==> config.mk <==
export PLATFORM = asap7
export DESIGN_NAME = cp0_exc_ctrl
export DESIGN_NICKNAME = d
export VERILOG_FILES = /design/src/rtl/cp0_pkg.sv /design/src/rtl/cp0_timer.sv /design/src/rtl/cp0_exc_ctrl.sv
export SDC_FILE = /design/constraint.sdc
export NUM_CORES = 1
export LEC_CHECK = 0
export BUFFER_PORTS_ARGS = -buffer_cell BUFx4_ASAP7_75t_R
export CAP_MARGIN = 20
export CORE_MARGIN = 1
export CORE_UTILIZATION = 50
export CORNER = BC
export DETAILED_ROUTE_END_ITERATION = 8
export PLACE_DENSITY = 0.91
export SLEW_MARGIN = 5
export SYNTH_ARGS = -nofsm -noshare
export SYNTH_HDL_FRONTEND = slang
export SYNTH_SLANG_ARGS = --single-unit
==> constraint.sdc <==
# times in ps, capacitances in fF
create_clock -name clk -period 220 [get_ports clk]
set_input_delay 0 -clock clk [delete_from_list [all_inputs] [get_ports clk]]
set_output_delay 0 -clock clk [all_outputs]
set_load 10 [all_outputs]
==> src/rtl/cp0_pkg.sv <==
// Shared CP0 definitions: register numbers, ExcCode values and SR/Cause field positions.
package cp0_pkg;

  localparam logic [4:0] REG_COUNT   = 5'd9;
  localparam logic [4:0] REG_COMPARE = 5'd11;
  localparam logic [4:0] REG_SR      = 5'd12;
  localparam logic [4:0] REG_CAUSE   = 5'd13;
  localparam logic [4:0] REG_EPC     = 5'd14;
  localparam logic [4:0] REG_PRID    = 5'd15;

  localparam logic [4:0] EXC_INT  = 5'd0;
  localparam logic [4:0] EXC_ADEL = 5'd4;
  localparam logic [4:0] EXC_ADES = 5'd5;
  localparam logic [4:0] EXC_RI   = 5'd10;
  localparam logic [4:0] EXC_OV   = 5'd12;

  localparam int SR_IE     = 0;
  localparam int SR_EXL    = 1;
  localparam int IM_LO     = 10;
  localparam int IM_HI     = 15;
  localparam int CAUSE_EXC = 2;
  localparam int CAUSE_BD  = 31;

  typedef struct packed {
    logic [5:0] im;
    logic       exl;
    logic       ie;
  } sr_t;

  typedef struct packed {
    logic       bd;
    logic [5:0] ip;
    logic [4:0] excCode;
  } cause_t;

  function automatic logic [31:0] packSr(sr_t s);
    logic [31:0] r;
    r = '0;
    r[IM_HI:IM_LO] = s.im;
    r[SR_EXL]      = s.exl;
    r[SR_IE]       = s.ie;
    return r;
  endfunction

  function automatic logic [31:0] packCause(cause_t c);
    logic [31:0] r;
    r = '0;
    r[CAUSE_BD]                  = c.bd;
    r[IM_HI:IM_LO]               = c.ip;
    r[CAUSE_EXC+4:CAUSE_EXC]     = c.excCode;
    return r;
  endfunction

endpackage

==> src/rtl/cp0_timer.sv <==
// CP0 Count/Compare timer with sticky match flag; only built when CP0_TIMER_EN is defined.
`ifdef CP0_TIMER_EN
module cp0_timer
  import cp0_pkg::*;
(
  input  logic        clk,
  input  logic        reset_n,
  input  logic        wrEn,
  input  logic [4:0]  addr,
  input  logic [31:0] wdata,
  output logic [31:0] count,
  output logic [31:0] compare,
  output logic        timerPend
);

  logic wrCount, wrCompare;
  assign wrCount   = wrEn && (addr == REG_COUNT);
  assign wrCompare = wrEn && (addr == REG_COMPARE);

  always_ff @(posedge clk or negedge reset_n) begin
    if (!reset_n) begin
      count     <= '0;
      compare   <= '0;
      timerPend <= 1'b0;
    end else begin
      count <= wrCount ? wdata : count + 32'd1;
      if (wrCompare) compare <= wdata;
      // Rewriting Compare acknowledges the timer even if it matches this cycle.
      if (wrCompare)               timerPend <= 1'b0;
      else if (count == compare)   timerPend <= 1'b1;
    end
  end

endmodule
`endif

==> src/rtl/cp0_exc_ctrl.sv <==
// CP0 exception/interrupt controller at M stage: SR/Cause/EPC/PRId, arbitration, mfc0/mtc0, eret.
// Optional Count/Compare timer enabled by defining CP0_TIMER_EN.
module cp0_exc_ctrl
  import cp0_pkg::*;
#(
  parameter logic [31:0] PRID       = 32'h0000_2019,
  parameter logic [31:0] HANDLER_PC = 32'h0000_4180
) (
  input  logic        clk,
  input  logic        reset_n,
  input  logic [31:0] pc_m,
  input  logic        bd_m,
  input  logic        exc_in,
  input  logic [4:0]  exc_code,
  input  logic [5:0]  hw_int,
  input  logic        we,
  input  logic [4:0]  addr,
  input  logic [31:0] wdata,
  input  logic        eret,
  output logic [31:0] rdata,
  output logic        req,
  output logic [31:0] epc,
  output logic [31:0] handler_pc,
  output logic        exl
);

  sr_t         sr;
  cause_t      cause;
  logic [31:0] epcReg;
  logic        intPend, excPend, wrEn;
  logic [31:0] countVal, compareVal;
  logic        timerPend;

  assign intPend    = (|(cause.ip & sr.im)) & sr.ie & ~sr.exl;
  assign excPend    = exc_in & ~sr.exl;
  assign req        = intPend | excPend;
  assign wrEn       = we & ~req;
  assign epc        = epcReg;
  assign exl        = sr.exl;
  assign handler_pc = HANDLER_PC;

`ifdef CP0_TIMER_EN
  cp0_timer u_timer (
    .clk       (clk),
    .reset_n   (reset_n),
    .wrEn      (wrEn),
    .addr      (addr),
    .wdata     (wdata),
    .count     (countVal),
    .compare   (compareVal),
    .timerPend (timerPend)
  );
`else
  assign countVal   = '0;
  assign compareVal = '0;
  assign timerPend  = 1'b0;
`endif

  // NOTE: all state updates use non-blocking assignments so later statements in
  // this block see pre-edge values and the priority order below is purely by
  // statement position (mtc0, then eret, then req).
  always_ff @(posedge clk or negedge reset_n) begin
    if (!reset_n) begin
      sr     <= '0;
      cause  <= '0;
      epcReg <= '0;
    end else begin
      cause.ip <= {hw_int[5] | timerPend, hw_int[4:0]};
      if (wrEn && addr == REG_SR) begin
        sr.im  <= wdata[IM_HI:IM_LO];
        sr.exl <= wdata[SR_EXL];
        sr.ie  <= wdata[SR_IE];
      end
      if (wrEn && addr == REG_EPC) epcReg <= wdata;
      if (eret && sr.exl) sr.exl <= 1'b0;
      if (req) begin
        sr.exl        <= 1'b1;
        cause.excCode <= intPend ? EXC_INT : exc_code;
        cause.bd      <= bd_m;
        epcReg        <= bd_m ? pc_m - 32'd4 : pc_m;
      end
    end
  end

  // NOTE: rdata gets a default before the case so no path leaves it unassigned
  // (which would infer a latch); unmapped registers read as zero.
  always_comb begin
    rdata = '0;
    case (addr)
      REG_SR:      rdata = packSr(sr);
      REG_CAUSE:   rdata = packCause(cause);
      REG_EPC:     rdata = epcReg;
      REG_PRID:    rdata = PRID;
      REG_COUNT:   rdata = countVal;
      REG_COMPARE: rdata = compareVal;
      default:     rdata = '0;
    endcase
  end

endmodule

==> results_dict.tcl, run 1 <==
set metrics [dict create \
    yosysSeqAreaShare_pct 35.9 \
    hp-class "input port to async pin" \
    drt-initial-drc-count 130 \
    clockBufferDepth 2 \
    clkSinkCount 52 \
    first_pass_iters 4 \
    vdd_ir_drop_max_mv 15.5 \
    cp_cell_sequence "OAI22x1 -> OR4x1 -> NAND2x1 -> INVx1 -> BUFx3 -> AO222x2 -> BUFx2" \
    drv_cap 0 \
    n_antenna_cell 0 \
    synth_cell_type_count 31 \
    drive_gt1_share_pct 56.0 \
    cp.required_ps 262 \
    wl_m3_um 865 \
    timing.final.hold_violations 1 \
    cts_tree "done" \
    min_period_ps 218 \
    die_height_um 12.5 \
    holdWs_ps -1.48 \
    cp_top_family "buffers and inverters" \
    avgSynthCellArea_um2 0.132 \
    io-pin-count 184 \
    core_um2 107 \
    fmax_mhz 4580 \
    clkTransAtPathRegs_ps 34 \
    setup-tns-final_ps 0 \
    cp-end-kind "flip-flop" \
    initial_core_util_pct 51.3 \
    syn_area_um2 54.8 \
    grt_pass1_vias 5354 \
    worst_setup_path_start_kind "flip-flop" \
    grt_max_degree 53 \
    cts.htree.levels 2 \
    routed_wl_um 1760 \
    final_antenna_net_count 0 \
    root_buffer "BUFx2" \
    rows 38 \
    final_cell_mix "BUFx2, BUFx4, TIEHIx1, DFFASRHQNx1, NAND2x1" \
    period_share_pct 99.2 \
    fp.dieW_um 12.5 \
    layout_commonest_cell "BUFx2" \
    ys_ff_latch 52 \
    io_buffers 151 \
    path_class "flip-flop to flip-flop" \
    skew_ps 4.45 \
    cts_made_buffers 5 \
    violations "hold timing" \
    slew_viol_final 0 \
    p_leak_nw 51.0 \
    final_core_util_pct 83.3 \
    wl_m2_um 511 \
    grt_overflow 0 \
    yosys_warnings 1 \
    clock_latency_ps 44 \
    slew_headroom_pct 38.2 \
    grt_usage_pct 12.7 \
    setup_viol 0 \
    die-area_um2 156 \
    via_per_inst 6.54 \
    max_stage_delay_ps 51 \
    p_total_mw 2.68 \
    cp_max_fo 17 \
    worstMarginPinSlew_ps 198 \
    cp.arrival_ps 261 \
    crit_buf_inv 3 \
    grt_pass1_wl_um 2530 \
    wl_m4_um 270 \
    hpwl_um 1150 \
    finalNetCount 895 \
    post-route-drc-count 0 \
    status "finished, violations left" \
    rsz0062_at_grt "false" \
    slowest_stage "DFFASRHQNx1" \
    p_per_area_nw_per_um2 30100 \
    drt-wirelength-per-cell_um 1.98 \
    syn_inst 414 \
    syn2layout_area_growth_pct 62.4 \
    vias 5798 \
    place.gp.congestion 0.577 \
]
-- worst paths after layout --
check / slack [ps] / end / cells past startpoint / startpoint
min reg2reg: 61 / epc[14] / 2 / epc[14]
max reg2reg: 2 / epc[18] / 7 / cause[10]
max in group asynchronous: 167 / cause[6] / 3 / reset_n
min in group clk: 0.8 / cause[1] / 3 / exc_in
min: -1 / epc[28] / 3 / reset_n
max: 2 / epc[18] / 7 / cause[10]
-- sequential cells by signal, summed over array words and instances, names as in the netlist --
register	count
sr	7
exl	1
epc	32
cause	12
-- kinds of logic (layout without fill, tap and decap cells) --
kind of cell	after synthesis	count (layout)	share of synthesized area, %
buffers and inverters	98	412	10.6
xor gates and xnor gates	24	24	7.05
AOI/OAI and AO/OA	97	97	21.9
other	2	84	0.160
DFF	52	52	35.9
and+or+nand+nor	141	141	24.3
-- through the flow --
step                      cells  cell area, um^2  worst slack [ps]
after floorplan             496             58.4              19.7
after global placement      681             73.3              21.6
after detailed placement    681             73.3              18.0
after CTS                   835             85.1              1.13
after global routing        886             89.1             0.264
final                       886             89.1              1.72
-- routing by layer --
| layer | global-route usage [%] | share of wire (%) | vias to the layer above |
|---|---|---|---|
| M7 | 0 | 0 | - |
| M6 | 0 | 0 | 0 |
| M5 | 4.55 | 6.2 | 0 |
| M4 | 5.16 | 15 | 116 |
| M3 | 26.4 | 49 | 593 |
| M2 | 26.2 | 29 | 2961 |
| M1 | - | - | 2128 |
-- layout make-up --
cell class / count / area [um^2]
sequential: 52 / 19.7
timing repair buffer: 359 / 31.3
inverter: 45 / 1.97
multi-input combinational: 262 / 29.2
clock buffer: 8 / 1.01
fill: 430 / 17.9
tap: 76 / 2.22
tie: 84 / 3.67
-- report_power, final --
part	leakage [nW]	total, mW	switching (mW)	internal (mW)
Sequential	6.25	0.729	0.153	0.576
Combinational	43.9	1.72	0.950	0.771
Clock	0.826	0.228	0.114	0.114
Total	51.0	2.68	1.22	1.46
-- what timing repair did --
item / CTS / global route
gates cloned: 0 / 0
hold buffers: 140 / 43
hold endpoints to repair: 104 / 35
setup buffers: 6 / 8
endpoints found under the setup margin: 1 / 5
gates resized for setup: 5 / 2
pin swaps: 1 / 2
-- cell usage after synthesis --
cell type    number  share of area [%]
AOI21x1          19                4.0
NOR2x1           26                4.1
BUFx2            53                7.0
AND2x2            5               0.80
AO222x2           4                1.3
AND3x1            5               0.80
OR4x1            19                3.5
AOI22x1           1               0.27
DFFASRHQNx1      52                 36
OR5x1            15                3.2
NAND2x1          47                7.5
OR4x2             1               0.21
INVx1            45                3.6
OR2x2             5               0.80
XOR2x2           17                5.0
TIELOx1           1              0.080
OA222x2           5                1.6
AND5x1            1               0.21
XNOR2x1           1               0.32
TIEHIx1           1              0.080
NOR3x1            2               0.58
NAND3x1           1               0.29
OA31x2            2               0.80
AO21x1            9                1.4
OAI22x1          10                2.7
XNOR2x2           6                1.8
OA211x2          31                6.6
OA21x2           10                1.9
OAI21x1           4               0.85
OR3x1            14                2.2
AO221x1           2               0.53
-- worst register-to-register path: stages, from the launching register on --
cell,delay [ps]
DFFASRHQNx1,51
OAI22x1,16
OR4x1,36
NAND2x1,17
INVx1,12
BUFx3,29
AO222x2,43
BUFx2,14
Note: power is estimated with default switching activity, not from simulation.
==> run 2: changes to the inputs <==
ABC_AREA = 1   (was unset)
CORE_UTILIZATION = 52   (was 50)
==> results_dict.tcl, run 2 <==
set metrics [dict create \
    synth.area.top_cells "DFFASRHQNx1, NAND2x1, NOR2x1" \
    seq_area_um2 19.7 \
    post-route-drc-count 0 \
    holdWs_ps -0.997 \
    period_share_pct 99.1 \
    syn_area_um2 63.3 \
    synth_top_cells_by_count "INVx1, NAND2x1, NOR2x1, DFFASRHQNx1, BUFx2" \
    clkTransAtPathRegs_ps 23 \
    hp-class "input port to flip-flop" \
    max_stage_delay_ps 48 \
    p_seq_share_pct 22.1 \
    final_antenna_net_count 0 \
    switchingPower_mw 1.47 \
    slowest_stage "DFFASRHQNx1" \
    grt_max_degree 53 \
    hpwl_um 1320 \
    vias 6524 \
    p_per_area_nw_per_um2 30300 \
    min-delay-start "pc_m[4]" \
    cp_top_family "simple AND/OR/NAND/NOR gates" \
    cp_max_fo 13 \
    worst_setup_path_start_kind "flip-flop" \
    die-area_um2 170 \
    place.gp.congestion 0.554 \
    crit_buf_inv 2 \
    rows 40 \
    io-pin-count 184 \
    vdd_ir_drop_max_mv 18.7 \
    clockPowerShare_pct 7.4 \
    switching_share_pct 49.9 \
    drt-initial-drc-count 139 \
    largest_register_ffs 32 \
    cp.arrival_ps 261 \
    cp.required_ps 263 \
    p_int_mw 1.48 \
    synth_ff_type "DFFASRHQNx1" \
    syn2layout_area_growth_pct 54.0 \
    grt_pass1_wl_um 3000 \
    yosys.area.top_type "DFFASRHQNx1" \
    min_period_ps 218 \
    cp_cell_sequence "NOR2x1 -> NOR2x1 -> NAND2x1 -> OAI21x1 -> NAND2x2 -> NOR2x2 -> BUFx6f -> NAND2x1 -> OAI21x1 -> BUFx2" \
    root_buffer "BUFx4" \
    synth_most_common_cell "INVx1" \
    clockBufferDepth 2 \
    synth_top_area_share_pct 31.2 \
    via_per_inst 6.48 \
    cts.htree.levels 2 \
    timing.rr.end "epc[24]" \
    pwr-share-comb_pct 70.5 \
    layout_commonest_cell "BUFx2" \
    io_buffers 151 \
    violations "hold timing" \
    fin_cells 1007 \
    reg2reg_depth 10 \
    status "finished, violations left" \
    cts_made_buffers 5 \
    timing.final.hold_violations 3 \
    grt_usage_pct 13.8 \
    clock_latency_ps 45 \
    multi_input_area_um2 35.6 \
    setup-tns-final_ps 0 \
    grt_overflow 0 \
    core_um2 118 \
    yosys_warnings 1 \
    fp.dieW_um 13.0 \
    avgSynthCellArea_um2 0.118 \
    worstMarginPinSlew_ps 191 \
    cts_tree "done" \
    rsz0062_at_grt "true" \
    path_class "flip-flop to flip-flop" \
    p_leak_nw 54.4 \
    slew_viol_final 0 \
    pre_cts_ws_ps 12.4 \
    routed_wl_um 2060 \
    holdPathStages 5 \
    drive_gt1_share_pct 44.6 \
    setup_slack_ps 1.97 \
    setup_viol 0 \
    yosysSeqAreaShare_pct 31.2 \
    fillers 420 \
    ys_ff_latch 52 \
    drt-wirelength-per-cell_um 2.04 \
    initial_core_util_pct 53.4 \
    die_height_um 13.0 \
    n_antenna_cell 0 \
    clkSinkCount 52 \
    r2r_slack_ps 2 \
    cp-end-kind "flip-flop" \
    min_to "epc[4]" \
    r2r-start "cause[7]" \
    final_cell_mix "BUFx2, BUFx4, INVx1, NAND2x1, NOR2x1" \
    grt_pass1_vias 6221 \
    fmax_mhz 4590 \
    slew_headroom_pct 40.4 \
    synth_cell_type_count 28 \
    first_pass_iters 4 \
    syn_inst 538 \
    place_inst 808 \
    skew_ps 2.94 \
    synthArstFlopShare_pct 100 \
    finalNetCount 1012 \
    drv_cap 0 \
]
## run 2: cell count changes in the layout (fill, tap and decap cells not counted), sizes merged, moves of 17 or more
cell | previous run | this run
INV | 45 | 93
OA211 | 31 | 0
AND3 | 5 | 40
NOR2 | 26 | 62
OR4 | 20 | 0
OAI21 | 4 | 45
NAND2 | 47 | 64
## run 2: how the worst max path moves through the flow
stage | startpoint | cells after the start | endpoint | slack [ps]
after floorplan | exl | 9 | sr[4] | 10
after CTS | cause[10] | 6 | req | 2
after global placement | cause[7] | 9 | sr[0] | 17
final | cause[7] | 10 | epc[24] | 2
after global routing | cause[6] | 10 | epc[23] | -2
after detailed placement | sr[4] | 9 | sr[0] | 12
## run 2: power by group through the flow
stage / registers [mW] / logic [mW] / clock network (mW)
4_1_cts: 0.645 / 1.96 / 0.211
3_3_place_gp: 0.652 / 1.71 / 0
3_5_place_dp: 0.656 / 1.73 / 0
5_1_grt: 0.659 / 2.14 / 0.225
6_report: 0.654 / 2.08 / 0.218
2_1_floorplan: 0.645 / 1.33 / 0
## run 2: tightest hold or removal path, cell delays in order
cell	delay [ps]
BUFx2	10
BUFx4	17
NOR2x1	11
OAI21x1	12
AOI22x1	8
## run 2: logic make-up (layout without fill, tap and decap cells)
logic type | Yosys count | count (layout) | synth area share [%]
and+or+nand+nor | 205 | 205 | 30.5
buffers and inverters | 144 | 451 | 12.5
AOI/OAI and AO/OA | 120 | 120 | 21.9
DFF | 52 | 52 | 31.2
xor gates and xnor gates | 15 | 15 | 3.80
other | 2 | 84 | 0.138
## run 2: layout make-up
cell class	count	share of cell area, %
tie	84	3.77
sequential	52	20.2
clock inverter	1	0.0748
inverter	92	4.19
clock buffer	7	0.883
timing repair buffer	351	31.9
tap	80	2.39
multi-input combinational	340	36.5
## run 2: stage by stage
step	cell area [um^2]	util, %	total power, mW	hold WS, ps
6_report	97.4	82.3	2.95	-0.997
5_1_grt	97.4	82.3	3.02	0.0739
4_1_cts	94.9	80.2	2.81	-12.7
3_5_place_dp	81.8	69.1	2.39	6.34
3_3_place_gp	81.8	69.1	2.37	6.41
2_1_floorplan	66.8	-	1.98	-16.9
## run 2: metal layers
metal / routed length [um] / track usage (%) / vias to the layer above
M1: - / - / 2371
M7: 0 / 0 / -
M2: 580 / 29.0 / 3350
M4: 306 / 4.16 / 141
M3: 1040 / 29.2 / 662
M5: 127 / 4.82 / 0
M6: 0 / 0 / 0
## run 2: repair_timing
item | in CTS | in global routing
endpoints found under the hold margin | 104 | 11
resized for setup | 3 | 5
hold buffers | 165 | 12
setup endpoints to repair | 1 | 20
gates cloned | 0 | 1
pin swaps | 0 | 2
setup buffers | 0 | 13
==> run 3: changes to the inputs <==
CELL_PAD_IN_SITES_DETAIL_PLACEMENT = 0   (was unset)
CELL_PAD_IN_SITES_GLOBAL_PLACEMENT = 1   (was unset)
CORE_UTILIZATION = 38   (was 52)
PLACE_DENSITY = 0.9   (was 0.91)
==> results_dict.tcl, run 3 (synthesis results as in run 2) <==
set metrics [dict create \
    timing.final.hold_violations 0 \
    via_per_inst 5.99 \
    skew_ps 2.44 \
    fin_cells 1024 \
    p_per_area_nw_per_um2 29300 \
    fp.dieW_um 14.9 \
    clock_latency_ps 43 \
    wl_m4_um 208 \
    wl_m2_um 623 \
    hp-class "input port to flip-flop" \
    placed_area_um2 82.5 \
    worst_setup_path_start_kind "flip-flop" \
    cts_tree "done" \
    post-route-drc-count 0 \
    cp-end-kind "flip-flop" \
    period_share_pct 97.6 \
    grt_pass1_vias 5942 \
    clockBufferDepth 2 \
    clkTransAtPathRegs_ps 22 \
    place_inst 826 \
    grt_pass1_wl_um 2820 \
    rows 47 \
    io-pin-count 184 \
    final_core_util_pct 59.9 \
    final_cell_mix "BUFx2, BUFx4, INVx1, NAND2x1, NOR2x1" \
    drt-wirelength-per-cell_um 1.73 \
    drive_gt1_share_pct 44.7 \
    min_period_ps 215 \
    cts.htree.levels 2 \
    core_um2 163 \
    vdd_ir_drop_max_mv 7.98 \
    rsz0062_at_grt "true" \
    vias 6136 \
    n_antenna_cell 0 \
    worstMarginPinSlew_ps 176 \
    grt_usage_pct 9.68 \
    io_buffers 151 \
    cp_max_fo 20 \
    die-area_um2 222 \
    finalNetCount 1015 \
    root_buffer "BUFx4" \
    final_antenna_net_count 0 \
    clkSinkCount 52 \
    first_pass_iters 4 \
    fmax_mhz 4660 \
    die_height_um 14.9 \
    switching_share_pct 49.6 \
    place.gp.congestion 0.571 \
    design_area_um2 97.7 \
    cts_made_buffers 5 \
    initial_core_util_pct 38.8 \
    p_seq_share_pct 22.6 \
    switchingPower_mw 1.42 \
    routed_wl_um 1770 \
    wl_m3_um 840 \
    slew_headroom_pct 44.9 \
    p_leak_nw 54.1 \
    grt_overflow 0 \
    syn2layout_area_growth_pct 54.4 \
    grt_max_degree 53 \
    clockPowerShare_pct 6.9 \
    drv_cap 0 \
    setup_viol 0 \
    drt-initial-drc-count 112 \
    p_total_mw 2.86 \
    cp.required_ps 252 \
    p_int_mw 1.44 \
    slew_viol_final 0 \
    largest_register_ffs 32 \
    layout_commonest_cell "BUFx2" \
    hpwl_um 1390 \
    cp.arrival_ps 247 \
    status "complete, no violations" \
    pwr-share-comb_pct 70.5 \
    path_class "flip-flop to flip-flop" \
]
[run 3: cell count changes in the layout (fill, tap and decap cells not counted), sizes merged]
cell | previous run | this run
BUF | 358 | 361
[run 3: critical path, stage by stage (launching register included)]
cell         delay, ps
DFFASRHQNx1         47
NOR2x1              12
NOR2x1              12
NAND2x1             13
OAI21x1             13
NAND2x2             22
BUFx6f              23
AOI21x1             11
BUFx2               16
OAI22x1              8
BUFx2               15
[run 3: area by class of cell]
type	count	area, um^2
Fill cell	856	65.4
Clock buffer	7	0.758
Clock inverter	1	0.0875
Sequential cell	52	19.7
Tap cell	94	2.74
Tie cell	84	3.67
Multi-Input combinational cell	340	35.6
Inverter	92	4.08
Timing Repair Buffer	354	31.1
[run 3: path summary, 6_finish.rpt]
check | start | end | cells after the start | slack (ps)
worst max register to register | cause[7] | epc[7] | 10 | 5
max in group asynchronous | reset_n | cause[5] | 3 | 171
worst min-delay path | pc_m[18] | epc[18] | 5 | 0.5
worst max-delay path | cause[7] | epc[7] | 10 | 5
worst min register to register | epc[2] | epc[2] | 1 | 40
min in group asynchronous | reset_n | cause[9] | 3 | 10
[run 3: power groups by stage]
stage | clock (mW) | sequential [mW] | combinational, mW
5_1_grt | 0.209 | 0.652 | 2.09
2_1_floorplan | 0 | 0.645 | 1.33
6_report | 0.198 | 0.645 | 2.02
4_1_cts | 0.197 | 0.645 | 1.97
3_5_place_dp | 0 | 0.656 | 1.74
3_3_place_gp | 0 | 0.654 | 1.73
[run 3: timing repair]
item,4_1_cts,5_1_grt
hold buffers,170,12
setup endpoints to repair,1,14
pin swaps,0,3
endpoints found under the hold margin,104,11
gates resized for setup,1,6
gates cloned,0,0
setup buffers,0,8
[run 3: through the flow]
step,TNS [ps],setup WS (ps),hold WS [ps]
after floorplan,0,10.1,-16.9
after global placement,0,23.3,6.78
after detailed placement,0,18.1,6.53
after CTS,0,1.17,-11.9
after global routing,-1.60,-1.17,0.185
final,0,5.32,0.465
[run 3: layer usage]
| layer | vias to the layer above | track usage [%] | part of all wire, % |
|---|---|---|---|
| M1 | 2377 | - | - |
| M2 | 3195 | 22.0 | 35 |
| M3 | 457 | 19.0 | 47 |
| M4 | 107 | 2.57 | 12 |
| M5 | 0 | 3.71 | 5.5 |
| M6 | 0 | 0 | 0 |
| M7 | - | 0 | 0 |
